<file path="config.mk">
export PLATFORM = ihp-sg13g2
export DESIGN_NAME = hazard_sequencer_flat
export DESIGN_NICKNAME = d
export VERILOG_FILES = /design/src/rtl/mips_pkg.sv /design/src/rtl/hazard_sequencer_if.sv /design/src/rtl/sram_wait_fsm.sv /design/src/rtl/hazard_sequencer.sv /design/src/flat_wrapper.sv
export SDC_FILE = /design/constraint.sdc
export NUM_CORES = 1
export LEC_CHECK = 0
export BUFFER_PORTS_ARGS = -buffer_cell sg13g2_buf_2
export CORE_MARGIN = 20
export CORE_UTILIZATION = 45
export DETAILED_ROUTE_END_ITERATION = 7
export PLACE_DENSITY = 0.65
export SETUP_SLACK_MARGIN = 0.15
export SLEW_MARGIN = 30
export SYNTH_ARGS = -nofsm -noshare
export SYNTH_HDL_FRONTEND = slang
export SYNTH_SLANG_ARGS = --single-unit
</file>
<file path="constraint.sdc">
create_clock -name clk -period 2.8 [get_ports clk]
set_input_delay 0.42 -clock clk [delete_from_list [all_inputs] [get_ports clk]]
set_output_delay 0.42 -clock clk [all_outputs]
set_load 0.05 [all_outputs]
</file>
<file path="src/rtl/mips_pkg.sv">
// Shared types for the MIPS pipeline control blocks: scoreboard slot,
// SRAM wait states and register-file constants.
package mips_pkg;

  localparam int unsigned REG_W = 5;
  localparam int unsigned CNT_W = 8;
  localparam logic [REG_W-1:0] REG_ZERO = '0;

  typedef struct packed {
    logic             valid;
    logic [REG_W-1:0] dest;
    logic             wb_en;
    logic             mem_r_en;
    logic             mem_w_en;
  } slot_t;

  typedef enum logic [1:0] {
    IDLE = 2'd0,
    WAIT = 2'd1,
    DONE = 2'd2
  } sram_state_t;

  // A slot produces a register the reader still needs; r0 never counts.
  function automatic logic slot_hit(slot_t s, logic [REG_W-1:0] src);
    return s.valid & s.wb_en & (s.dest != REG_ZERO) & (s.dest == src);
  endfunction

endpackage

</file>
<file path="src/rtl/hazard_sequencer_if.sv">
// ID-stage decode attributes and pipeline control returned by the hazard sequencer.
interface hazard_sequencer_if;
  import mips_pkg::*;

  logic             id_valid;
  logic [REG_W-1:0] id_src1;
  logic [REG_W-1:0] id_src2;
  logic             id_src2_used;
  logic             id_single_src;
  logic [REG_W-1:0] id_dest;
  logic             id_wb_en;
  logic             id_mem_r_en;
  logic             id_mem_w_en;
  logic             br_taken;
  logic             sram_ready;

  logic             hazard_detected;
  logic             freeze_pc;
  logic             freeze_ifid;
  logic             flush_ifid;
  logic             freeze_all;
  logic             sram_error;

  modport master (
    output id_valid, id_src1, id_src2, id_src2_used, id_single_src,
           id_dest, id_wb_en, id_mem_r_en, id_mem_w_en, br_taken, sram_ready,
    input  hazard_detected, freeze_pc, freeze_ifid, flush_ifid, freeze_all, sram_error
  );

  modport slave (
    input  id_valid, id_src1, id_src2, id_src2_used, id_single_src,
           id_dest, id_wb_en, id_mem_r_en, id_mem_w_en, br_taken, sram_ready,
    output hazard_detected, freeze_pc, freeze_ifid, flush_ifid, freeze_all, sram_error
  );

endinterface

</file>
<file path="src/rtl/sram_wait_fsm.sv">
// Sequences one multi-cycle SRAM access in MEM: freezes the pipeline until
// the SRAM acknowledges or the wait budget runs out (sticky error).
module sram_wait_fsm
  import mips_pkg::*;
#(
  parameter int unsigned SRAM_TIMEOUT = 15
) (
  input  logic clk,
  input  logic rst,
  input  logic access,
  input  logic sram_ready,
  output logic freeze_all_c,
  output logic sram_error
);

  sram_state_t      state;
  logic [CNT_W-1:0] wait_cnt;
  logic [CNT_W-1:0] cnt_inc;

  // Saturating increment: the counter must never wrap back to zero.
  assign cnt_inc = (wait_cnt == {CNT_W{1'b1}}) ? wait_cnt : wait_cnt + CNT_W'(1);

  // Entry cycle freezes combinationally so MEM cannot slip past a pending access.
  assign freeze_all_c = (state == WAIT) | ((state == IDLE) & access & ~sram_ready);

  always_ff @(posedge clk) begin
    if (!rst) begin
      state      <= IDLE;
      wait_cnt   <= '0;
      sram_error <= 1'b0;
    end else begin
      unique case (state)
        IDLE: begin
          if (access & ~sram_ready) begin
            state    <= WAIT;
            wait_cnt <= '0;
          end
        end
        WAIT: begin
          wait_cnt <= cnt_inc;
          if (sram_ready) begin
            state <= DONE;
          end else if (cnt_inc >= CNT_W'(SRAM_TIMEOUT)) begin
            state      <= DONE;
            sram_error <= 1'b1;
          end
        end
        DONE:    state <= IDLE;
        default: state <= IDLE;
      endcase
    end
  end

endmodule

</file>
<file path="src/rtl/hazard_sequencer.sv">
// Pipeline control for the 5-stage MIPS core: EXE/MEM scoreboard, data-hazard
// detection against ID sources, branch flush and SRAM freeze sequencing.
module hazard_sequencer
  import mips_pkg::*;
#(
  parameter int unsigned FORWARD_EN   = 0,
  parameter int unsigned SRAM_TIMEOUT = 15
) (
  input  logic               clk,
  input  logic               rst,
  hazard_sequencer_if.slave  bus
);

  slot_t exe_slot;
  slot_t mem_slot;

  logic chk_src2;
  logic mem_access;
  logic freeze_all_c;
  logic hz_full;
  logic hz_load;
  logic hazard_c;
  logic bubble;

  assign chk_src2   = bus.id_src2_used & ~bus.id_single_src;
  assign mem_access = mem_slot.valid & (mem_slot.mem_r_en | mem_slot.mem_w_en);

  // Without forwarding any in-flight producer stalls; with it only a load in EXE does.
  assign hz_full = slot_hit(exe_slot, bus.id_src1) | slot_hit(mem_slot, bus.id_src1)
                 | (chk_src2 & (slot_hit(exe_slot, bus.id_src2) | slot_hit(mem_slot, bus.id_src2)));
  assign hz_load = exe_slot.mem_r_en
                 & (slot_hit(exe_slot, bus.id_src1) | (chk_src2 & slot_hit(exe_slot, bus.id_src2)));

  assign hazard_c = bus.id_valid & ~bus.br_taken & ((FORWARD_EN != 0) ? hz_load : hz_full);
  assign bubble   = hazard_c | bus.br_taken | ~bus.id_valid;

  assign bus.hazard_detected = hazard_c;
  assign bus.freeze_pc       = hazard_c | freeze_all_c;
  assign bus.freeze_ifid     = hazard_c | freeze_all_c;
  assign bus.flush_ifid      = bus.br_taken & ~freeze_all_c;
  assign bus.freeze_all      = freeze_all_c;

  always_ff @(posedge clk) begin
    if (!rst) begin
      exe_slot <= '0;
      mem_slot <= '0;
    end else if (!freeze_all_c) begin
      mem_slot <= exe_slot;
      if (bubble) begin
        exe_slot <= '0;
      end else begin
        exe_slot.valid    <= 1'b1;
        exe_slot.dest     <= bus.id_dest;
        exe_slot.wb_en    <= bus.id_wb_en;
        exe_slot.mem_r_en <= bus.id_mem_r_en;
        exe_slot.mem_w_en <= bus.id_mem_w_en;
      end
    end
  end

  sram_wait_fsm #(
    .SRAM_TIMEOUT (SRAM_TIMEOUT)
  ) u_sram_wait_fsm (
    .clk          (clk),
    .rst          (rst),
    .access       (mem_access),
    .sram_ready   (bus.sram_ready),
    .freeze_all_c (freeze_all_c),
    .sram_error   (bus.sram_error)
  );

endmodule

</file>
<file path="src/flat_wrapper.sv">
// flat-port wrapper written by rule: the top's interface ports become plain ports
module hazard_sequencer_flat import mips_pkg::*;
#(
  parameter int unsigned FORWARD_EN   = 0,
  parameter int unsigned SRAM_TIMEOUT = 15
)
  (clk, rst, bus_id_valid, bus_id_src1, bus_id_src2, bus_id_src2_used, bus_id_single_src, bus_id_dest, bus_id_wb_en, bus_id_mem_r_en, bus_id_mem_w_en, bus_br_taken, bus_sram_ready, bus_hazard_detected, bus_freeze_pc, bus_freeze_ifid, bus_flush_ifid, bus_freeze_all, bus_sram_error);
  hazard_sequencer_if bus_i ();
  input  logic clk;
  input  logic rst;
  input wire logic [$bits(bus_i.id_valid)-1:0] bus_id_valid;
  input wire logic [$bits(bus_i.id_src1)-1:0] bus_id_src1;
  input wire logic [$bits(bus_i.id_src2)-1:0] bus_id_src2;
  input wire logic [$bits(bus_i.id_src2_used)-1:0] bus_id_src2_used;
  input wire logic [$bits(bus_i.id_single_src)-1:0] bus_id_single_src;
  input wire logic [$bits(bus_i.id_dest)-1:0] bus_id_dest;
  input wire logic [$bits(bus_i.id_wb_en)-1:0] bus_id_wb_en;
  input wire logic [$bits(bus_i.id_mem_r_en)-1:0] bus_id_mem_r_en;
  input wire logic [$bits(bus_i.id_mem_w_en)-1:0] bus_id_mem_w_en;
  input wire logic [$bits(bus_i.br_taken)-1:0] bus_br_taken;
  input wire logic [$bits(bus_i.sram_ready)-1:0] bus_sram_ready;
  output wire logic [$bits(bus_i.hazard_detected)-1:0] bus_hazard_detected;
  output wire logic [$bits(bus_i.freeze_pc)-1:0] bus_freeze_pc;
  output wire logic [$bits(bus_i.freeze_ifid)-1:0] bus_freeze_ifid;
  output wire logic [$bits(bus_i.flush_ifid)-1:0] bus_flush_ifid;
  output wire logic [$bits(bus_i.freeze_all)-1:0] bus_freeze_all;
  output wire logic [$bits(bus_i.sram_error)-1:0] bus_sram_error;
  assign bus_i.id_valid = bus_id_valid;
  assign bus_i.id_src1 = bus_id_src1;
  assign bus_i.id_src2 = bus_id_src2;
  assign bus_i.id_src2_used = bus_id_src2_used;
  assign bus_i.id_single_src = bus_id_single_src;
  assign bus_i.id_dest = bus_id_dest;
  assign bus_i.id_wb_en = bus_id_wb_en;
  assign bus_i.id_mem_r_en = bus_id_mem_r_en;
  assign bus_i.id_mem_w_en = bus_id_mem_w_en;
  assign bus_i.br_taken = bus_br_taken;
  assign bus_i.sram_ready = bus_sram_ready;
  assign bus_hazard_detected = bus_i.hazard_detected;
  assign bus_freeze_pc = bus_i.freeze_pc;
  assign bus_freeze_ifid = bus_i.freeze_ifid;
  assign bus_flush_ifid = bus_i.flush_ifid;
  assign bus_freeze_all = bus_i.freeze_all;
  assign bus_sram_error = bus_i.sram_error;
  hazard_sequencer #(.FORWARD_EN(FORWARD_EN), .SRAM_TIMEOUT(SRAM_TIMEOUT)) u_core (.clk(clk), .rst(rst), .bus(bus_i));
endmodule
</file>
After elaboration in Yosys (flattened, before gate mapping)
Cells that the tools add are included.
{"block": "word_totals", "reg_bits": 29, "word_cells": 68}
{"block": "op_classes", "n_addsub": 1, "n_lt_le_gt_ge": 1, "n_eq_ne": 8, "n_mux": 8, "n_bitwise": 30, "reduce_logical": 7}
{"operator": "$eq 5x5->1", "count": 4}
{"operator": "$and 1x1->1", "count": 17}
{"operator": "$mux 8", "count": 2}
{"operator": "$pmux 8 s2", "count": 1}
{"operator": "$reduce_bool 5->1", "count": 2}
{"operator": "$mux 9", "count": 1}
{"operator": "$add 8x1->8 const B", "count": 1}
{"operator": "$eq 8x8->1 const B", "count": 1}
{"operator": "$ge 8x4->1 const B", "count": 1}
{"operator": "$or 1x1->1", "count": 8}
{"operator": "$mux 2", "count": 3}
{"operator": "$not 1->1", "count": 5}
{"operator": "$pmux 2 s2", "count": 1}
{"operator": "$reduce_and 2->1", "count": 2}
{"operator": "$ne 3x2->1 const B", "count": 1}
{"operator": "$reduce_and 3->1", "count": 1}
{"operator": "$eq 2x1->1 const B", "count": 1}
{"operator": "$logic_not 2->1", "count": 1}
{"operator": "$ne 2x1->1 const B", "count": 1}
{"operator": "$reduce_bool 2->1", "count": 1}

Longest topological paths before layout
{"block": "depth", "word_depth": 10, "depth_mapped": 8, "ltp_nobuf": 5}

Cells and area by module
A second synthesis with hierarchy kept.
{"block": "unflattened", "hier_cells": 201, "hier_area_um2": 3171.5}
{"module": "hazard_sequencer", "n_inst": 1, "cells_per_inst": 122, "area_per_inst_um2": 2006.7}
{"module": "sram_wait_fsm", "n_inst": 1, "cells_per_inst": 79, "area_per_inst_um2": 1164.8}

Worst setup path before layout
OpenSTA, ideal clock, no wires.
{"block": "synth_timing", "path_kind": "input -> output", "startpoint": "input port bus_sram_ready", "endpoint": "output port bus_freeze_pc", "arrival_time_ns": 1.398, "t_required_ns": 2.380, "setup_slack_ns": 0.982, "path_stages": 8, "path_cell_list": "nor2b_2 > a21o_1 > and2_1 > buf_8 > buf_16 > buf_8 > a21o_1 > buf_1"}
{"block": "synth_via", "elab_chain_cells": 4}
{"item": "from (decl)", "line_no": "flat_wrapper.sv:21", "source": "input wire logic [$bits(bus_i.sram_ready)-1:0] bus_sram_ready;"}
{"item": "$not 1->1", "line_no": "sram_wait_fsm.sv:24", "source": "assign freeze_all_c = (state == WAIT) | ((state == IDLE) & access & ~sram_ready);"}
{"item": "$and 1x1->1", "line_no": "sram_wait_fsm.sv:24"}
{"item": "$or 1x1->1", "line_no": "sram_wait_fsm.sv:24"}
{"item": "via bus_freeze_all", "line_no": "flat_wrapper.sv:26", "source": "output wire logic [$bits(bus_i.freeze_all)-1:0] bus_freeze_all;"}
{"item": "$or 1x1->1"}
{"item": "to (decl)", "line_no": "flat_wrapper.sv:23", "source": "output wire logic [$bits(bus_i.freeze_pc)-1:0] bus_freeze_pc;"}
The timed path passes the listed nets, and every way through them passes these cells.

Worst setup path after layout
{"block": "layout_timing", "startpoint": "input port bus_id_src2[1]", "endpoint": "output port bus_freeze_ifid"}
{"block": "layout_via", "elab_chain_cells": 7, "word_cells_on_any_way": 9}
{"item": "from (decl)", "line_no": "flat_wrapper.sv:13", "source": "input wire logic [$bits(bus_i.id_src2)-1:0] bus_id_src2;"}
{"item": "$eq 5x5->1", "line_no": "mips_pkg.sv:25", "source": "return s.valid & s.wb_en & (s.dest != REG_ZERO) & (s.dest == src);"}
{"item": "$and 1x1->1 (on tied branches)"}
{"item": "$or 1x1->1 (*)", "line_no": "hazard_sequencer.sv:30", "source": "| (chk_src2 & (slot_hit(exe_slot, bus.id_src2) | slot_hit(mem_slot, bus.id_src2)));"}
{"item": "$and 1x1->1 (*)", "line_no": "hazard_sequencer.sv:30"}
{"item": "$or 1x1->1 (*)", "line_no": "hazard_sequencer.sv:30"}
{"item": "$and 1x1->1 (*)", "line_no": "hazard_sequencer.sv:34", "source": "assign hazard_c = bus.id_valid & ~bus.br_taken & ((FORWARD_EN != 0) ? hz_load : hz_full);"}
{"item": "$or 1x1->1 (*)", "line_no": "hazard_sequencer.sv:39", "source": "assign bus.freeze_ifid = hazard_c | freeze_all_c;"}
{"item": "to (decl)", "line_no": "flat_wrapper.sv:24", "source": "output wire logic [$bits(bus_i.freeze_ifid)-1:0] bus_freeze_ifid;"}
Mark *: on every way between the ends. The rest lies on a longest branch, timed or not.

==> metrics.txt <==
die footprint=0.0156 mm^2; cell-internal power=710 uW; Vias/cell=5.43; Fin Clk Skew=0.00347 ns; row count=21; DRT Pass-1 Iters=4; Well-Tap Cells=0; critical path class=input port to output port; Crit. End Element=output port; CTS max path bufs=2; Worst path slowest cell=o21ai_1; Synthesis Warnings=1; Vias=1,433; number of global-route vias before repair=roughly 1,500; Final Setup Violations=0; Die Y-Extent=125 um; CTS resizes=0; critical path's top delay family=compound AO/OA/AOI/OAI gates; hpwl dp=approximately 4400 um; GPL Wtd Cong=between 0.4 and 0.5; worst hold slack=0.286 ns; Final Hold Fails=0; TritonCTS Buffers=9; GRT Util Overall=5.25%; clock sink total=29; DR WL Metal4=between 50 and 60 um; slowest stage delay, CP=approximately 0.20 ns; drt total wl=5510 um; Syn Inst Count=197; worst slew pin tran=0.205 ns; H-tree levels=3; most used cell, CP=buf_2; CP Data Required Time=2.38 ns; critical path peak fanout=4; Max Freq=560 MHz; worst-path cell chain=buf_2 > xor2_1 > nor4_2 > a22oi_1 > o21ai_1 > a21o_1 > buf_2; Nets=~290; status=completed; synth unique cells=29; sequential share of power=67.9%; synthesized cell area=roughly 0.0032 mm^2; Sw Share=15.5%; Syn Area/Cell=16.4 um^2; first-pass GRT wire length=8980 um; Comb power frac=5.9%; min Tclk post-route=1.78 ns; Hold Path Class=flop to flop; Design Area, Final=0.00371 mm^2; Max Slew Vio Count=0; PnR Total Power=841 uW; maximum vdd drop=1560 uV; RSZ-0062 raised after global routing=no; Worst setup SP type=input port; Antenna Nets Post-Route=0; critical path buffer and inverter count=2; number of DRC markers in iteration 0=40; postcts setup bufs=0; area occupied by multi-input gates=0.00154 mm^2; max-cap check violation count=0; WL/cell=around 21 um; Port Buffers=30; antenna fix cells=0; Metal2 wire length=3210 um; Setup WS pre-CTS=1.02 ns; Metal3 WL=2190 um; flops & latches, synth=29; max-fanout violation count=0; crit share post-route=a little under two thirds; CTS root buffer=buf_4; clock latency at the later pin of the worst-skew pair=0.22 ns; Die Wd=roughly 120 um; setup TNS=0 ns; largest net degree at the start of global routing=9; initial antenna violation count=0; Initial Util=48.2%; final core utilization=around 55%; final std cells w/o fill=264; LEAKAGE=204 nW; PnR worst setup slack=1.02 ns; Layout area overhead=14.9%; core outline area=0.00671 mm^2; DRC=0; sequential-to-total area share from yosys stat=a little over two fifths; CTS tree=built; Register Area=between 0.001 and 0.0015 mm^2; share of layout cells above drive strength 1=17.4%; total congestion overflow=0; Ports=31; fill count=between 300 and 400; Slew HR=91.8%; Post-DP Area=~0.0036 mm^2; Worst Path Arrival=~1.4 ns; power per cell area=227 mW/mm^2; dpl cells=252; Reg clk slew, reported paths=0.03 ns; Hold-fix buffers, CTS=0; clock power share=26.2%; Sw Pwr=between 100 and 150 uW
[power by group through the flow]
stage / clock network [mW] / logic [mW] / registers (mW)
after global placement: 0 / 0.0485 / 0.577
after CTS: 0.230 / 0.0492 / 0.571
after detailed placement: 0 / 0.0490 / 0.577
after global routing: 0.248 / 0.0548 / 0.571
after floorplan: 0 / 0.0318 / 0.576
final: 0.220 / 0.0497 / 0.571
[synth_stat cells]
cell type	number	area [um^2]
dfrbpq_1	29	1420
o21ai_1	25	227
nand3_1	21	191
xor2_1	16	232
nand2_1	13	94.3
and2_1	11	99.8
inv_1	11	59.9
a21oi_1	8	72.6
nor2_1	8	58.1
mux2_1	7	127
or2_1	5	45.4
a221oi_1	4	58.1
buf_1	4	29.0
buf_8	4	94.3
nand2b_1	4	36.3
nor2b_1	4	36.3
nor4_2	4	87.1
a22oi_1	3	32.5
nor4_1	3	32.7
a21o_1	2	25.4
and4_1	2	29.0
buf_4	2	29.0
a21oi_2	1	14.5
and2_2	1	10.9
and3_1	1	12.7
buf_16	1	45.4
nor2b_2	1	12.7
nor3_1	1	9.07
tiehi	1	7.26
[per-layer routing]
layer | track usage (%) | up-vias | part of all wire (%)
Metal1 | - | 806 | -
Metal2 | 13.9 | 612 | 58
Metal3 | 7.85 | 12 | 40
Metal4 | 0 | 3 | 0.94
Metal5 | 0 | - | 0.89
[worst reg2reg max path: stages (launching register included)]
cell and delay (ns):
dfrbpq_1 0.22, nor2b_2 0.13, a21o_1 0.12, and2_1 0.16
buf_1 0.21, buf_1 0.22, mux2_1 0.20, and2_1 0.08
[layout by cell type (no fill, tap or decap), drive strengths merged]
cell	n
a221oi	4
inv	14
and4	2
nor2	8
a21oi	9
nor3	1
and3	1
tiehi	29
nand3	21
nor4	7
o21ai	25
a21o	2
and2	12
dfrbpq	29
nand2	13
xor2	16
buf	47
nor2b	5
mux2	7
nand2b	4
a22oi	3
or2	5
[flip-flops by register name, summed over array words and instances, names as in the netlist]
| name | flops |
|---|---|
| u_core.exe_slot | 9 |
| u_core.u_sram_wait_fsm.sram_error | 1 |
| u_core.u_sram_wait_fsm.wait_cnt | 8 |
| u_core.mem_slot | 9 |
| u_core.u_sram_wait_fsm.state | 2 |
[final cells by class]
cell class / instances / share of cell area (%)
clock buffer: 9 / 3.52
clock inverter: 3 / 0.440
inverter: 11 / 1.61
multi-input combinational: 145 / 41.6
sequential: 29 / 38.3
tie: 29 / 5.67
timing repair buffer: 38 / 8.90
[cells by family (layout without fill, tap and decap cells)]
logic type,count (synthesis),count (layout),synth area share (%)
AO/OA/AOI/OAI,43,43,13.3
AND/OR/NAND/NOR,79,79,23.4
other,1,29,0.225
XOR/XNOR,16,16,7.19
flip-flops,29,29,44.0
buffers and inverters,22,61,7.98
multiplexers,7,7,3.93
[final timing paths]
kind,start,to,slack (ns),cells after the start
setup / recovery,bus_id_src2[1],bus_freeze_ifid,1.02,7
hold / removal,u_core.u_sram_wait_fsm.sram_error,u_core.u_sram_wait_fsm.sram_error,0.29,2
setup reg to reg,u_core.mem_slot[8],u_core.mem_slot[4],1.34,7
hold reg to reg,u_core.u_sram_wait_fsm.sram_error,u_core.u_sram_wait_fsm.sram_error,0.29,2
No activity file was read; power rests on OpenSTA's default activity.
